`src/rtl/seg7_scan_display_if.sv`:
```
// Bundle of display-side signals for seg7_scan_display: value/control in from the
// producer, multiplexed digit drive and frame pulse out to the panel.
interface seg7_scan_display_if;
  logic        enable;
  logic [15:0] value;
  logic [3:0]  dp_in;
  logic        blank_en;
  logic [3:0]  anode;
  logic [6:0]  seg;
  logic        dp;
  logic        frame_done;

  modport master (
    output enable, value, dp_in, blank_en,
    input  anode, seg, dp, frame_done
  );

  modport slave (
    input  enable, value, dp_in, blank_en,
    output anode, seg, dp, frame_done
  );
endinterface

```
`src/rtl/seg7_scan_display.sv`:
```
// 4-digit multiplexed hex display driver: refresh prescaler, digit scanner,
// frame-synchronous shadow latch, leading-zero blanking and per-digit decimal points.
module seg7_scan_display #(
  parameter int REFRESH_DIV = 50000,
  parameter bit ACTIVE_LOW  = 1'b1
) (
  input  logic               clk_i,
  input  logic               rst_n_i,
  seg7_scan_display_if.slave bus
);

  localparam int             CNT_W    = $clog2(REFRESH_DIV);
  localparam logic [CNT_W-1:0] CNT_LAST = CNT_W'(REFRESH_DIV - 1);
  localparam logic           INACT    = ACTIVE_LOW;

  function automatic logic [6:0] hex_to_seg(input logic [3:0] nib);
    logic [6:0] s;
    case (nib)
      4'h0:    s = 7'h3F;
      4'h1:    s = 7'h06;
      4'h2:    s = 7'h5B;
      4'h3:    s = 7'h4F;
      4'h4:    s = 7'h66;
      4'h5:    s = 7'h6D;
      4'h6:    s = 7'h7D;
      4'h7:    s = 7'h07;
      4'h8:    s = 7'h7F;
      4'h9:    s = 7'h6F;
      4'hA:    s = 7'h77;
      4'hB:    s = 7'h7C;
      4'hC:    s = 7'h39;
      4'hD:    s = 7'h5E;
      4'hE:    s = 7'h79;
      4'hF:    s = 7'h71;
      default: s = 7'h00;
    endcase
    return s;
  endfunction

  function automatic logic [3:0] pick_nibble(input logic [15:0] val, input logic [1:0] dig);
    logic [3:0] n;
    case (dig)
      2'd0:    n = val[3:0];
      2'd1:    n = val[7:4];
      2'd2:    n = val[11:8];
      2'd3:    n = val[15:12];
      default: n = 4'h0;
    endcase
    return n;
  endfunction

  // A digit is a leading zero when it and every higher nibble are zero.
  function automatic logic is_leading_zero(input logic [15:0] val, input logic [1:0] dig);
    logic z;
    case (dig)
      2'd0:    z = 1'b0;
      2'd1:    z = (val[15:4] == 12'h000);
      2'd2:    z = (val[15:8] == 8'h00);
      2'd3:    z = (val[15:12] == 4'h0);
      default: z = 1'b0;
    endcase
    return z;
  endfunction

  logic [CNT_W-1:0] cnt_q, cnt_d;
  logic [1:0]       dig_q, dig_d;
  logic [15:0]      shadow_q, shadow_d;
  logic [3:0]       shadow_dp_q, shadow_dp_d;
  logic             resume_q, resume_d;
  logic [3:0]       anode_q, anode_d;
  logic [6:0]       seg_q, seg_d;
  logic             dp_q, dp_d;
  logic             frame_done_q, frame_done_d;

  logic             tick_s;
  logic             show_s;
  logic [1:0]       show_dig_s;
  logic [15:0]      src_val_s;
  logic [3:0]       src_dp_s;
  logic             blank_s;

  // Next-state: prescaler, scanner, shadow capture and output decode.
  always_comb begin
    tick_s        = (cnt_q == CNT_LAST);
    cnt_d         = cnt_q;
    dig_d         = dig_q;
    shadow_d      = shadow_q;
    shadow_dp_d   = shadow_dp_q;
    resume_d      = resume_q;
    anode_d       = anode_q;
    seg_d         = seg_q;
    dp_d          = dp_q;
    frame_done_d  = 1'b0;
    show_s        = 1'b0;
    show_dig_s    = dig_q;
    src_val_s     = shadow_q;
    src_dp_s      = shadow_dp_q;
    blank_s       = 1'b0;

    if (!bus.enable) begin
      // Remember the pause so the held digit is re-lit on the first enabled edge.
      resume_d = 1'b1;
      anode_d  = {4{INACT}};
      seg_d    = {7{INACT}};
      dp_d     = INACT;
    end else begin
      resume_d = 1'b0;
      if (tick_s) begin
        cnt_d      = '0;
        dig_d      = dig_q + 2'd1;
        show_s     = 1'b1;
        show_dig_s = dig_q + 2'd1;
        if (dig_q == 2'd3) begin
          // Frame start: digit 0 bypasses the shadow so it shows the value just latched.
          shadow_d     = bus.value;
          shadow_dp_d  = bus.dp_in;
          src_val_s    = bus.value;
          src_dp_s     = bus.dp_in;
          frame_done_d = 1'b1;
        end else begin
          frame_done_d = 1'b0;
        end
      end else begin
        cnt_d  = cnt_q + CNT_W'(1);
        show_s = resume_q;
      end

      if (show_s) begin
        blank_s = bus.blank_en && is_leading_zero(src_val_s, show_dig_s);
        if (blank_s) begin
          anode_d = {4{INACT}};
          seg_d   = {7{INACT}};
          dp_d    = INACT;
        end else begin
          anode_d = (4'b0001 << show_dig_s) ^ {4{INACT}};
          seg_d   = hex_to_seg(pick_nibble(src_val_s, show_dig_s)) ^ {7{INACT}};
          dp_d    = src_dp_s[show_dig_s] ^ INACT;
        end
      end else begin
        blank_s = 1'b0;
      end
    end
  end

  // State and registered outputs.
  always_ff @(posedge clk_i or negedge rst_n_i) begin
    if (!rst_n_i) begin
      cnt_q        <= '0;
      dig_q        <= 2'd3;
      shadow_q     <= 16'h0000;
      shadow_dp_q  <= 4'h0;
      resume_q     <= 1'b0;
      anode_q      <= {4{INACT}};
      seg_q        <= {7{INACT}};
      dp_q         <= INACT;
      frame_done_q <= 1'b0;
    end else begin
      cnt_q        <= cnt_d;
      dig_q        <= dig_d;
      shadow_q     <= shadow_d;
      shadow_dp_q  <= shadow_dp_d;
      resume_q     <= resume_d;
      anode_q      <= anode_d;
      seg_q        <= seg_d;
      dp_q         <= dp_d;
      frame_done_q <= frame_done_d;
    end
  end

  assign bus.anode      = anode_q;
  assign bus.seg        = seg_q;
  assign bus.dp         = dp_q;
  assign bus.frame_done = frame_done_q;

endmodule

```
`src/flat_wrapper.sv`:
```
// flat-port wrapper written by rule: the top's interface ports become plain ports
module seg7_scan_display_flat 
#(
  parameter int REFRESH_DIV = 50000,
  parameter bit ACTIVE_LOW  = 1'b1
)
  (clk_i, rst_n_i, bus_enable, bus_value, bus_dp_in, bus_blank_en, bus_anode, bus_seg, bus_dp, bus_frame_done);
  seg7_scan_display_if bus_i ();
  input  logic clk_i;
  input  logic rst_n_i;
  input wire logic [$bits(bus_i.enable)-1:0] bus_enable;
  input wire logic [$bits(bus_i.value)-1:0] bus_value;
  input wire logic [$bits(bus_i.dp_in)-1:0] bus_dp_in;
  input wire logic [$bits(bus_i.blank_en)-1:0] bus_blank_en;
  output wire logic [$bits(bus_i.anode)-1:0] bus_anode;
  output wire logic [$bits(bus_i.seg)-1:0] bus_seg;
  output wire logic [$bits(bus_i.dp)-1:0] bus_dp;
  output wire logic [$bits(bus_i.frame_done)-1:0] bus_frame_done;
  assign bus_i.enable = bus_enable;
  assign bus_i.value = bus_value;
  assign bus_i.dp_in = bus_dp_in;
  assign bus_i.blank_en = bus_blank_en;
  assign bus_anode = bus_i.anode;
  assign bus_seg = bus_i.seg;
  assign bus_dp = bus_i.dp;
  assign bus_frame_done = bus_i.frame_done;
  seg7_scan_display #(.REFRESH_DIV(REFRESH_DIV), .ACTIVE_LOW(ACTIVE_LOW)) u_core (.clk_i(clk_i), .rst_n_i(rst_n_i), .bus(bus_i));
endmodule
```
`config.mk`:
```
export PLATFORM = asap7
export DESIGN_NAME = seg7_scan_display_flat
export DESIGN_NICKNAME = d
export VERILOG_FILES = /design/src/rtl/seg7_scan_display_if.sv /design/src/rtl/seg7_scan_display.sv /design/src/flat_wrapper.sv
export SDC_FILE = /design/constraint.sdc
export NUM_CORES = 1
export LEC_CHECK = 0
export ABC_AREA = 0
export BUFFER_PORTS_ARGS = -buffer_cell BUFx2_ASAP7_75t_R
export CAP_MARGIN = 20
export CORE_MARGIN = 3
export CORE_UTILIZATION = 60
export CORNER = TC
export CTS_CLUSTER_SIZE = 16
export DETAILED_ROUTE_END_ITERATION = 12
export GPL_TIMING_DRIVEN = 0
export HOLD_SLACK_MARGIN = 12.0
export PLACE_DENSITY = 0.87
export SETUP_SLACK_MARGIN = 2.0
export SYNTH_ARGS = -nofsm -noshare
export SYNTH_HDL_FRONTEND = slang
export SYNTH_SLANG_ARGS = --single-unit
```
`constraint.sdc`:
```
# times in ps, capacitances in fF
create_clock -name clk_i -period 450 [get_ports clk_i]
set_input_delay 0 -clock clk_i [delete_from_list [all_inputs] [get_ports clk_i]]
set_output_delay 0 -clock clk_i [all_outputs]
set_load 5 [all_outputs]
```
# ---- Yosys cells after proc, flatten, opt, wreduce, memory -nomap -nowiden
# Memory sizes are Yosys's and may differ from the RTL's.
# Index checks and enable logic that the tools add are counted.
dict set report classes {
  n_eq_ne 6
  n_bitwise 3
  shifts 1
  mux 36
  order_cmp 1
  n_addsub 2
  reduce_logical 5
}
# cell n
set ops {}
lappend ops {{16-bit 2-to-1 mux} 4}
lappend ops {{7-bit 2-to-1 mux} 6}
lappend ops {{4-bit 2-to-1 mux} 9}
lappend ops {{16-bit by 1-bit adder with 16-bit output, second input constant} 1}
lappend ops {{16-bit == test, second input constant} 1}
lappend ops {{4-bit case mux with 4 select lines} 1}
lappend ops {{12-bit logical NOT} 1}
lappend ops {{1-bit 2-to-1 mux} 12}
lappend ops {{8-bit logical NOT} 1}
lappend ops {{7-bit NOT} 1}
lappend ops {{2-bit == test, second input constant} 3}
lappend ops {{4-bit logical NOT} 1}
lappend ops {{2-bit 2-to-1 mux} 2}
lappend ops {{4-bit NOT} 1}
lappend ops {{1-bit case mux with 4 select lines} 1}
lappend ops {{1-bit by 2-bit left shift with 4-bit output, first input constant} 1}
lappend ops {{2-bit by 3-bit < comparator with 1-bit output, second input constant} 1}
lappend ops {{2-bit by 1-bit adder with 2-bit output, second input constant} 1}
lappend ops {{1-bit binary-select mux with 2-bit select} 1}
lappend ops {{2-bit by 1-bit == test with 1-bit output, second input constant} 1}
lappend ops {{2-bit logical NOT} 1}
lappend ops {{2-bit by 1-bit inequality test with 1-bit output, second input constant} 1}
lappend ops {{1-bit logical AND} 1}
lappend ops {{1-bit NOT} 1}
dict set report word_totals {
  n_memories 1
  mem_bits_ro 112
  output_inout_bits 13
  in_bits 24
  elab_cells 64
  register_bits 52
}
# name words word_bits rd rd_clocked_by_memory_dff wr line_no
set memory_table {}
lappend memory_table {{(no name shown)} 16 7 1 0 0 seg7_scan_display.sv:18} ;# case (nib)

# ---- Depth between registers and ports, before layout
# Gate-level depths: netlist of run 1.
# An unclocked memory read counts as a cell.
dict set report depth {
  depth_word 20
  depth_mapped 11
  mapped_depth_nobuf 9
}

# ---- Worst setup path before layout of run 1
# Ideal clock, no wire load.
dict set report synth_path {
  path_type {reg2reg}
  startpoint {reg u_core.cnt_q[8]}
  endpoint {reg u_core.seg_q[0] (netlist: u_core.bus.seg[0])}
  synth_period_minus_slack_ps 419.1
  path_buffers 2
  setup_ps 18.9
  setup_slack_ps 30.9
  stages_incl_launch_ff 11
  arrival_time_ps 400.2
  required_time_ps 431.1
  path_cell_list {DFFASRHQNx1 -> OR2x2 -> OR5x2 -> BUFx6f -> OR4x2 -> AND3x1 -> BUFx6f -> NAND2x2 -> OA21x2 -> AND4x1 -> AO211x2}
}
dict set report synth_between {
  elab_chain_cells 16
  word_cells_on_any_way 31
  classes_between {eq/ne: 5; mux: 19; bitwise: 1; reduce/logical: 5; memory: 1}
}
# element line_no
set synth_lines {}
lappend synth_lines {{from (decl)} seg7_scan_display.sv:65} ;# logic [CNT_W-1:0] cnt_q, cnt_d;
lappend synth_lines {{from (signal assigned)} seg7_scan_display.sv:158} ;# cnt_q <= cnt_d;
lappend synth_lines {{16-bit == test *} seg7_scan_display.sv:84} ;# tick_s = (cnt_q == CNT_LAST);
lappend synth_lines {{2-bit 2-to-1 mux} seg7_scan_display.sv:108} ;# if (tick_s) begin
lappend synth_lines {{2-bit 2-to-1 mux} seg7_scan_display.sv:100} ;# if (!bus.enable) begin
lappend synth_lines {{2-bit == test, or another cell as far along} {seg7_scan_display.sv:42, seg7_scan_display.sv:55}}
lappend synth_lines {{4-bit case mux with 4 select lines} seg7_scan_display.sv:42} ;# case (dig)
lappend synth_lines {{4-bit 2-to-1 mux} seg7_scan_display.sv:130} ;# if (blank_s) begin
lappend synth_lines {{4-bit 2-to-1 mux} seg7_scan_display.sv:128} ;# if (show_s) begin
lappend synth_lines {{4-bit 2-to-1 mux} seg7_scan_display.sv:100}
lappend synth_lines {{memory 16 x 7 bit} n/a}
lappend synth_lines {{7-bit 2-to-1 mux} seg7_scan_display.sv:130}
lappend synth_lines {{7-bit 2-to-1 mux} seg7_scan_display.sv:128}
lappend synth_lines {{7-bit 2-to-1 mux} seg7_scan_display.sv:100}
lappend synth_lines {{7-bit NOT (no source line)} n/a}
lappend synth_lines {{7-bit 2-to-1 mux} seg7_scan_display.sv:130}
lappend synth_lines {{7-bit 2-to-1 mux} seg7_scan_display.sv:128}
lappend synth_lines {{7-bit 2-to-1 mux} seg7_scan_display.sv:100}
lappend synth_lines {{to (signal assigned)} seg7_scan_display.sv:154} ;# seg_q <= {7{INACT}};
lappend synth_lines {{to (signal assigned)} seg7_scan_display.sv:164} ;# seg_q <= seg_d;
lappend synth_lines {{to (decl)} seg7_scan_display.sv:71} ;# logic [6:0] seg_q, seg_d;
# Mark *: on every way between the ends. The rest lies on a longest branch, timed or not. The select of a mux whose other input is x is not followed.
# A chain may end at the register's enable or synchronous reset.

# ---- Worst setup path after layout of run 1
dict set report layout_path {
  startpoint {reg u_core.cnt_q[0]}
  endpoint {reg u_core.seg_q[0] (netlist: u_core.bus.seg[0])}
}
# Same word-level chain as after synthesis.

==> results of run 1 <==
==> cells in the final DEF (no fill, tap or decap), drive strengths merged <==
cell         n
NAND2       38
AOI22        5
AND3        12
TIEHI       52
NAND3        2
MAJ          1
AO21        20
OR3         20
OR4         21
AND2        13
AOI21        4
AND5         1
INV         36
OR5         13
BUF        169
OA21        25
DFFASRHQN   52
AO211        1
OR2          6
XOR2         4
NOR2        20
OAI22        1
XNOR2        9
AND4         5
AO221        3
AO32         2
OA33         2
NOR3         1
OAI21        9
==> layout make-up <==
class / count / area [µm²] / area share (%)
Buffer: 20 / 2.11 / 3.32
Clock buffer: 6 / 0.569 / 0.893
Clock inverter: 2 / 0.219 / 0.344
Inverter: 34 / 1.55 / 2.43
Multi-Input combinational cell: 238 / 24.7 / 38.8
Sequential cell: 52 / 19.7 / 31.0
Tap cell: 64 / 1.87 / 2.93
Tie cell: 52 / 2.27 / 3.57
Timing Repair Buffer: 143 / 10.7 / 16.7
==> logic make-up (layout without fill, tap and decap cells) <==
group | Yosys count | count (layout) | share of synthesized area (%)
flops | 52 | 52 | 41.0
other cells | 1 | 52 | 0.0911
simple gates | 151 | 152 | 30.2
fa+ha+maj | 1 | 1 | 0.273
buf+inv | 54 | 205 | 7.62
xor+xnor | 13 | 13 | 4.34
compound gates | 72 | 72 | 16.4
==> worst max-delay path: stages, from the launching register on <==
cell and delay, ps:
DFFASRHQNx1 86, OR4x1 44, OR4x2 62, NOR2x2 23
BUFx6f 27, OAI21x1 10, OR4x2 55, BUFx4f 32
OR4x1 43, AOI21x1 15, AO211x2 25
==> how the worst max path moves through the flow <==
stage / slack (ps) / cells after the start / end
floorplan: 31 / 10 / u_core.bus.seg[0]
global placement: 10 / 10 / u_core.bus.seg[0]
CTS: 2 / 10 / u_core.bus.seg[0]
global route: -4 / 10 / u_core.bus.seg[0]
finish: 6 / 10 / u_core.bus.seg[0]
detailed placement: 8 / 10 / u_core.bus.seg[0]
==> per-layer routing <==
metal  wire [µm]  vias up
M5            52        0
M4           139       40
M2           364     2142
M1             -     1554
M6             0        0
M7             0        -
M3           603      315
==> state kept, by name, indices dropped and copies added, names as in the netlist <==
name	count
u_core.bus.anode	4
u_core.bus.dp	1
u_core.bus.frame_done	1
u_core.bus.seg	7
u_core.cnt_q	16
u_core.dig_q	2
u_core.resume_q	1
u_core.shadow_dp_q	4
u_core.shadow_q	16
==> repair_timing <==
action	CTS	global route
endpoints found under the hold margin	70	0
cloned	0	1
setup buffers	2	14
hold buffers	92	0
pin swaps	0	4
setup endpoints to repair	1	6
==> power by group through the flow <==
stage | Clock, mW | Sequential (mW) | Combinational, mW
2_1_floorplan | 0 | 0.165 | 0.0809
3_3_place_gp | 0 | 0.168 | 0.0954
3_5_place_dp | 0 | 0.168 | 0.0974
4_1_cts | 0.0713 | 0.163 | 0.113
5_1_grt | 0.0749 | 0.163 | 0.136
6_report | 0.0713 | 0.162 | 0.130
==> summary.txt, run 1 <==
Worst VDD drop: 2150 µV
H-Tree Depth: 2
Final hold vios: 0
CP Capture Type: flip-flop
FFs w/ async S/R, synth: 100%
Count leader, synth: DFFASRHQNx1
Arr. time, crit path: 489 ps
# diodes: 0
Area share of the largest cell type after synthesis: 41.0%
# clock sinks: 52
Most Used Layer, Global Route: M2
Placed cell area: 54.7 µm²
Combinational group share of total power: 35.8%
Critical path launch point type: flip-flop
Launching point of the worst reg2reg path: u_core.cnt_q[0]
Synth-to-layout area growth: 32.5%
Die width: 14.9 µm
Worst-path clk slew: 55 ps
CTS max path bufs: 2
Min Tclk post-route: 444 ps
Finished Cell Area: 63.7 µm²
Skew-Pair Late Insertion Delay: 63 ps
DP Wirelength: 750 µm
Fin cells: 611
M4 Use GR: 1.69%
CTS root buffer: BUFx2
Critical path launch point: u_core.cnt_q[0]
Grt M2 use: 12.3%
Synth top area cells: DFFASRHQNx1, NAND2x1, OA21x2
Via Count: 4,051
First DRT Iteration DRCs: 121
Ys flop type: DFFASRHQNx1
Power Density: 5710 nW/µm²
Final Slew Violations: 0
Wire length per cell: 1.90 µm
Power Internal: 0.235 mW
Switching pwr: 0.129 mW
Sequential power share: 44.6%
First-pass GRT wire length: 1750 µm
Final number of setup-violating endpoints: 0
Post-DR vias/cell: 6.63
Tot Pwr: 0.363 mW
Warnings from Yosys: 1
Yosys cell types: 37
Largest net degree at the start of global routing: 39
Sw frac: 35.4%
CTS Buf Count: 5
Ratio of final minimum period to clock period: 98.6%
Share of post-route cells with drive strength above 1: 44.2%
M3 GRT Util: 12.1%
Total GRT Usage: 5.79%
DIE HEIGHT: 14.9 µm
Antenna-violating nets left: 0
CP Class: flip-flop to flip-flop
Crit Path Max Fanout: 10
Syn avg cell area: 0.140 µm²
Worst hold slack: 13.8 ps
Core region area: 77.0 µm²
Commonest cells post-synth: DFFASRHQNx1, NAND2x1, INVx1
TritonCTS clock tree: done
Post-CTS Resized: 0
DIE AREA: 223 µm²
IO Port Bufs: 35
Final Core Density: 82.7%
Clock Power Share: 19.6%
Setup TNS: 0 ps
FF-to-FF path depth: 10
GPL Wtd Cong: 0.539
Fmax: 2.25 GHz
Outcome: finished, final reports clean
Slew Limit Headroom: 43.6%
Synth Register Bits: 52
Post-Syn Area: 48.0 µm²
Req. time, crit path: 495 ps
Cells after Synth: 344
Slew @ Worst Pin: 181 ps
FF-to-FF End: u_core.bus.seg[0]
DRC: 0
Max Cap Viol: 0
Vias in the first global route: 3,644
PnR worst setup slack: 6.21 ps
Yosys top cell by area: DFFASRHQNx1
Setup Skew: 9.00 ps
Worst Hold Depth: 6
Tightest Hold Check Type: input port to flip-flop
Final wirelength: 1160 µm
WHS Endpoint: u_core.shadow_dp_q[1]
Inst Count DP: 494
Starting Density: 62.4%
FP Rows: 32
Reg2Reg Setup Slack: 6 ps
I/O Pins: 37
Fin nets: 570
DRT Pass-1 Iters: 4
Worst slack, placed: 8.07 ps
GRT Residual Overflow: 0
Hold_sp: bus_dp_in[1]
Sequential share of the synthesized area: 41.0%
Static Leak: 48.6 nW
Fillers: 357
Power figures use the tool's default switching activity.
==> inputs of run 2 (changes only) <==
Settings changed: CORE_UTILIZATION 60 to 50, HOLD_SLACK_MARGIN 12.0 to unset, PLACE_DENSITY 0.87 to 0.76.
==> summary.txt, run 2 (synthesized netlist as in run 1, its figures left out) <==
Fmax: 2.27 GHz (+0.93%)
Setup Skew: 6.98 ps (-2.03 ps)
CTS root buffer: BUFx2
Share of post-route cells with drive strength above 1: 42.1% (-2.2 points)
Critical path launch point: u_core.cnt_q[0]
I/O Pins: 37 (unchanged)
CP Capture Type: flip-flop
Slew @ Worst Pin: 236 ps (+55.2 ps)
CTS max path bufs: 2 (unchanged)
Final Slew Violations: 0 (unchanged)
TritonCTS clock tree: done
Fin nets: 546 (-4.2%)
Worst VDD drop: 2120 µV (-1.6%)
Arr. time, crit path: 489 ps (about the same)
GRT Residual Overflow: 0 (unchanged)
Req. time, crit path: 499 ps (+4 ps)
GPL Wtd Cong: 0.577 (+7.0%)
Worst-path clk slew: 55 ps (about the same)
Synth-to-layout area growth: 29.6%
Critical path launch point type: flip-flop
# clock sinks: 52 (unchanged)
Slew Limit Headroom: 26.3% (-17 points)
DIE HEIGHT: 15.8 µm (+5.7%)
IO Port Bufs: 35 (unchanged)
Skew-Pair Late Insertion Delay: 61 ps (about the same)
Core region area: 92.4 µm² (+20%)
H-Tree Depth: 2 (unchanged)
Total GRT Usage: 5.12% (-0.67 points)
DP Wirelength: 753 µm (+0.39%)
Setup TNS: 0 ps (unchanged)
Fillers: 477 (+34%)
Failing checks: hold timing
Worst hold slack: -0.887 ps (-14.7 ps)
Min Tclk post-route: 440 ps (-4.09 ps)
Hold_sp: bus_enable
CTS Buf Count: 5 (unchanged)
Ratio of final minimum period to clock period: 97.7% (-0.91 points)
Launching point of the worst reg2reg path: u_core.cnt_q[0]
First DRT Iteration DRCs: 68 (-44%)
Most frequent cells in the layout: BUFx2, DFFASRHQNx1, TIEHIx1
Vias in the first global route: 3,485 (-4.4%)
FP Rows: 35 (+9.4%)
Starting Density: 52.0% (-10 points)
Die width: 15.8 µm (+5.7%)
Final number of setup-violating endpoints: 0 (unchanged)
Commonest non-fill, non-tap cell in the layout: BUFx2
Largest net degree at the start of global routing: 50 (+28%)
Tightest Hold Check Type: input port to flip-flop
CP Class: flip-flop to flip-flop
DRT Pass-1 Iters: 4 (unchanged)
Antenna-violating nets left: 0 (unchanged)
Reg2Reg Setup Slack: 10 ps (+4 ps)
First-pass GRT wire length: 1700 µm (-2.7%)
RSZ-0062 raised after global routing: no
DRC: 0 (unchanged)
Static Leak: 46.7 nW (-4.0%)
Max Cap Viol: 0 (unchanged)
# diodes: 0 (unchanged)
Power Density: 5680 nW/µm² (-0.55%)
Outcome: finished, violations left
Wire length per cell: 1.81 µm (-4.7%)
Crit Path Max Fanout: 10 (unchanged)
Via Count: 3,878 (-4.3%)
Post-DR vias/cell: 6.54 (-1.4%)
Final hold vios: 1 (+1)
Final wirelength: 1070 µm (-7.5%)
DIE AREA: 250 µm² (+12%)
==> run 2: cell count changes in the layout (fill, tap and decap cells not counted), sizes merged <==
cell and change:
NOR2 -1, CKINVDC +1, BUF -23, INV -1
==> run 2: metal layers <==
metal | wire, µm | up-vias | global-route usage (%)
M1 | - | 1505 | -
M2 | 404 | 2116 | 11.7
M3 | 512 | 230 | 9.83
M4 | 108 | 27 | 1.47
M5 | 47 | 0 | 1.94
M6 | 0 | 0 | 0
M7 | 0 | - | 0
==> run 2: worst paths after layout <==
path,to,cells after the start
hold / removal,u_core.bus.seg[6],5
hold reg to reg,u_core.bus.seg[2],1
max in group asynchronous,u_core.dig_q[0],3
min in group asynchronous,u_core.shadow_q[0],3
setup / recovery,u_core.bus.seg[0],10
setup reg to reg,u_core.bus.seg[0],10
==> run 2: power by group <==
group / leakage, nW / total [mW] / internal, mW / switching, mW
clock network: 0.892 / 0.0725 / 0.0237 / 0.0488
logic: 35.9 / 0.120 / 0.0649 / 0.0547
registers: 9.81 / 0.161 / 0.139 / 0.0223
==> run 2: through the flow <==
step | total power [mW] | area, µm² | worst slack (ps) | instances | util (%)
final | 0.354 | 62.3 | 10.3 | 593 | 67.4
after global routing | 0.364 | 62.3 | 0.182 | 593 | 67.4
after CTS | 0.344 | 61.3 | 3.47 | 582 | 66.3
after detailed placement | 0.265 | 54.9 | 8.32 | 500 | 59.4
after global placement | 0.263 | 54.9 | 9.78 | 500 | 59.4
after floorplan | 0.246 | 50.3 | 30.9 | 395 | -
==> run 2: area by class of cell <==
type,instances,area [µm²],share of cell area (%)
Clock inverter,2,0.408,0.656
Timing Repair Buffer,120,8.92,14.3
Inverter,34,1.55,2.48
Multi-Input combinational cell,237,24.7,39.6
Tap cell,70,2.04,3.28
Clock buffer,6,0.569,0.913
Buffer,20,2.11,3.40
Tie cell,52,2.27,3.65
Sequential cell,52,19.7,31.7
==> run 2: what timing repair did <==
action / CTS / global route
endpoints found under the hold margin: 64 / 1
pin swaps: 0 / 3
setup endpoints to repair: 1 / 6
hold buffers: 72 / 1
setup buffers: 2 / 10
gates resized for setup: 0 / 1
==> run 2: critical path, cell delays in order, from the launching register on <==
cell         delay [ps]
DFFASRHQNx1          85
OR4x1                41
OR4x2                58
NOR2x2               27
BUFx6f               29
OAI21x1              10
OR4x2                55
BUFx4f               32
OR4x1                43
AOI21x1              16
AO211x2              25
==> inputs of run 3 (changes only) <==
Settings changed: ABC_AREA 0 to 1, PLACE_DENSITY 0.76 to 0.75.
==> summary.txt, run 3 <==
Final Core Density: 61.3% (-6.1 points)
DIE HEIGHT: 17.1 µm (+8.4%)
Post-DR vias/cell: 6.18 (-5.6%)
Power Density: 5780 nW/µm² (+1.9%)
# clock sinks: 52 (unchanged)
Final hold vios: 0 (-1)
Area share of the largest cell type after synthesis: 31.9% (-9.2 points)
DP Wirelength: 992 µm (+32%)
# diodes: 0 (unchanged)
Wire length per cell: 1.77 µm (-2.2%)
Setup Skew: 3.77 ps (-3.21 ps)
Ys flop type: DFFASRHQNx1
Via Count: 4,354 (+12%)
FP Rows: 40 (+14%)
First-pass GRT wire length: 2040 µm (+20%)
H-Tree Depth: 2 (unchanged)
Cells after Synth: 484 (+41%)
Slew Limit Headroom: 20.4% (-5.9 points)
Final number of setup-violating endpoints: 0 (unchanged)
Yosys top cell by area: DFFASRHQNx1
Antenna-violating nets left: 0 (unchanged)
Syn avg cell area: 0.128 µm² (-8.5%)
Commonest cells post-synth: NOR2x1, NAND2x1, INVx1
GRT Residual Overflow: 0 (unchanged)
Share of post-route cells with drive strength above 1: 30.9% (-11 points)
Max Cap Viol: 0 (unchanged)
Synth top area cells: DFFASRHQNx1, NOR2x1, NAND2x1
Final wirelength: 1250 µm (+16%)
TritonCTS clock tree: done
Total GRT Usage: 5.18% (+0.063 points)
Fmax: 2.37 GHz (+4.3%)
Worst VDD drop: 4500 µV (+110%)
Crit Path Max Fanout: 8 (-2)
DIE AREA: 293 µm² (+17%)
IO Port Bufs: 36 (+2.9%)
Sequential share of the synthesized area: 31.9% (-9.2 points)
Final Slew Violations: 0 (unchanged)
Outcome: finished, final reports clean
Count leader, synth: NOR2x1
Min Tclk post-route: 422 ps (-18.1 ps)
CTS root buffer: BUFx4
Core region area: 120 µm² (+29%)
I/O Pins: 37 (unchanged)
Most frequent cells in the layout: NOR2x1, BUFx2, NAND2x1
Vias in the first global route: 4,261 (+22%)
Die width: 17.1 µm (+8.4%)
Static Leak: 54.2 nW (+16%)
First DRT Iteration DRCs: 73 (+7.4%)
Inst Count DP: 651 (+30%)
Warnings from Yosys: 1 (unchanged)
FFs w/ async S/R, synth: 100% (unchanged)
Req. time, crit path: 494 ps (-5 ps)
Fin cells: 705 (+19%)
Fin nets: 648 (+19%)
Tightest Hold Check Type: input port to async pin
Arr. time, crit path: 465 ps (-23 ps)
Synth-to-layout area growth: 18.6%
Most Used Layer, Global Route: M2
Post-CTS Resized: 0 (unchanged)
Grt M2 use: 11.1% (-0.65 points)
M3 GRT Util: 11.1% (+1.2 points)
Critical path launch point type: flip-flop
M4 Use GR: 1.22% (-0.24 points)
Setup TNS: 0 ps (unchanged)
CTS max path bufs: 2 (unchanged)
Synth Register Bits: 52 (unchanged)
Commonest non-fill, non-tap cell in the layout: NOR2x1
FF-to-FF path depth: 14 (+4)
RSZ-0062 raised after global routing: no
Largest net degree at the start of global routing: 53 (+6.0%)
Skew-Pair Late Insertion Delay: 62 ps (about the same)
DRC: 0 (unchanged)
Worst-path clk slew: 30 ps (-25 ps)
Slew @ Worst Pin: 255 ps (+18.9 ps)
Starting Density: 51.7% (-0.28 points)
CP Capture Type: flip-flop
CP Class: flip-flop to flip-flop
Ratio of final minimum period to clock period: 93.7% (-4.0 points)
DRT Pass-1 Iters: 4 (unchanged)
GPL Wtd Cong: 0.546 (-5.4%)
Post-Syn Area: 61.8 µm² (+29%)
Yosys cell types: 35 (-5.4%)
Post-CTS Setup Inserts: 0 (-2)
CTS Buf Count: 5 (unchanged)
[run 3: cell types whose count changed after synthesis, moves of 12 or more]
| cell | before | now |
|---|---|---|
| OR5x1 | 12 | 0 |
| NOR2x1 | 17 | 96 |
| NOR2x2 | 2 | 14 |
| OR3x1 | 20 | 1 |
| NAND2x2 | 2 | 18 |
| OA21x2 | 25 | 13 |
| OR4x1 | 18 | 1 |
| AOI21x1 | 4 | 38 |
| NOR3x1 | 1 | 13 |
| INVx1 | 32 | 53 |
| NAND2x1 | 36 | 63 |
[run 3: worst max-delay path, stage by stage, from the launching register on]
cell         delay [ps]
DFFASRHQNx1          81
NOR2x2               36
NAND2x2              24
NOR2x2               20
NAND2x2              43
NOR2x2               30
NOR2x1               17
NOR2x1               24
NOR2x2               16
NOR2x2               13
NAND2x2              30
INVx4                17
AOI21x1              20
NAND2x1              13
AOI21x1              12
[run 3: final timing paths]
| check | start | endpoint | slack [ps] |
|---|---|---|---|
| worst max-delay path | u_core.cnt_q[9] | u_core.bus.seg[1] | 28 |
| worst min-delay path | rst_n_i | u_core.shadow_q[7] | 2 |
| worst max register to register | u_core.cnt_q[9] | u_core.bus.seg[1] | 28 |
| worst min register to register | u_core.cnt_q[3] | u_core.cnt_q[3] | 62 |
| max in group asynchronous | rst_n_i | u_core.dig_q[0] | 342 |
| min in group clk_i | bus_value[2] | u_core.shadow_q[2] | 3 |
[run 3: timing repair]
action / in CTS / in global routing
hold endpoints to repair: 61 / 0
endpoints found under the setup margin: 0 / 0
hold buffers: 46 / 0
[run 3: power breakdown]
group / internal [mW] / switching (mW) / leakage, nW / total [mW]
Sequential: 0.139 / 0.0201 / 9.52 / 0.159
Combinational: 0.0704 / 0.114 / 43.6 / 0.184
Clock: 0.0360 / 0.0449 / 1.15 / 0.0809
[run 3: cell type report]
type,count,area (µm²)
fill,714,46.2
multi-input combinational,352,37.4
sequential,52,19.7
timing repair buffer,82,5.98
inverter,63,2.96
tap,80,2.33
tie,52,2.27
buffer,16,1.72
clock buffer,7,0.860
clock inverter,1,0.0729
[run 3: metrics by stage]
step                power, mW  setup WS (ps)  hold slack [ps]  instance area [µm²]
finish                  0.424           28.4             1.73                 73.3
global route            0.442           9.38            0.571                 73.3
CTS                     0.427           29.8             1.27                 73.3
detailed placement      0.342           29.8             24.5                 69.0
global placement        0.340           35.5             24.6                 69.0
floorplan               0.316           63.3            -26.7                 64.1
[run 3: per-layer routing]
| layer | part of all wire [%] | wire length, µm |
|---|---|---|
| M2 | 38 | 472 |
| M3 | 52 | 654 |
| M4 | 5.8 | 72 |
| M5 | 3.8 | 48 |
| M6 | 0 | 0 |
| M7 | 0 | 0 |
[run 3: kinds of logic after synthesis]
group                     share of synthesized area (%)
DFF                                                31.9
AOI/OAI and AO/OA                                  17.4
xor gates and xnor gates                           2.59
other                                            0.0707
and+or+nand+nor                                    40.5
buffers and inverters                              7.57
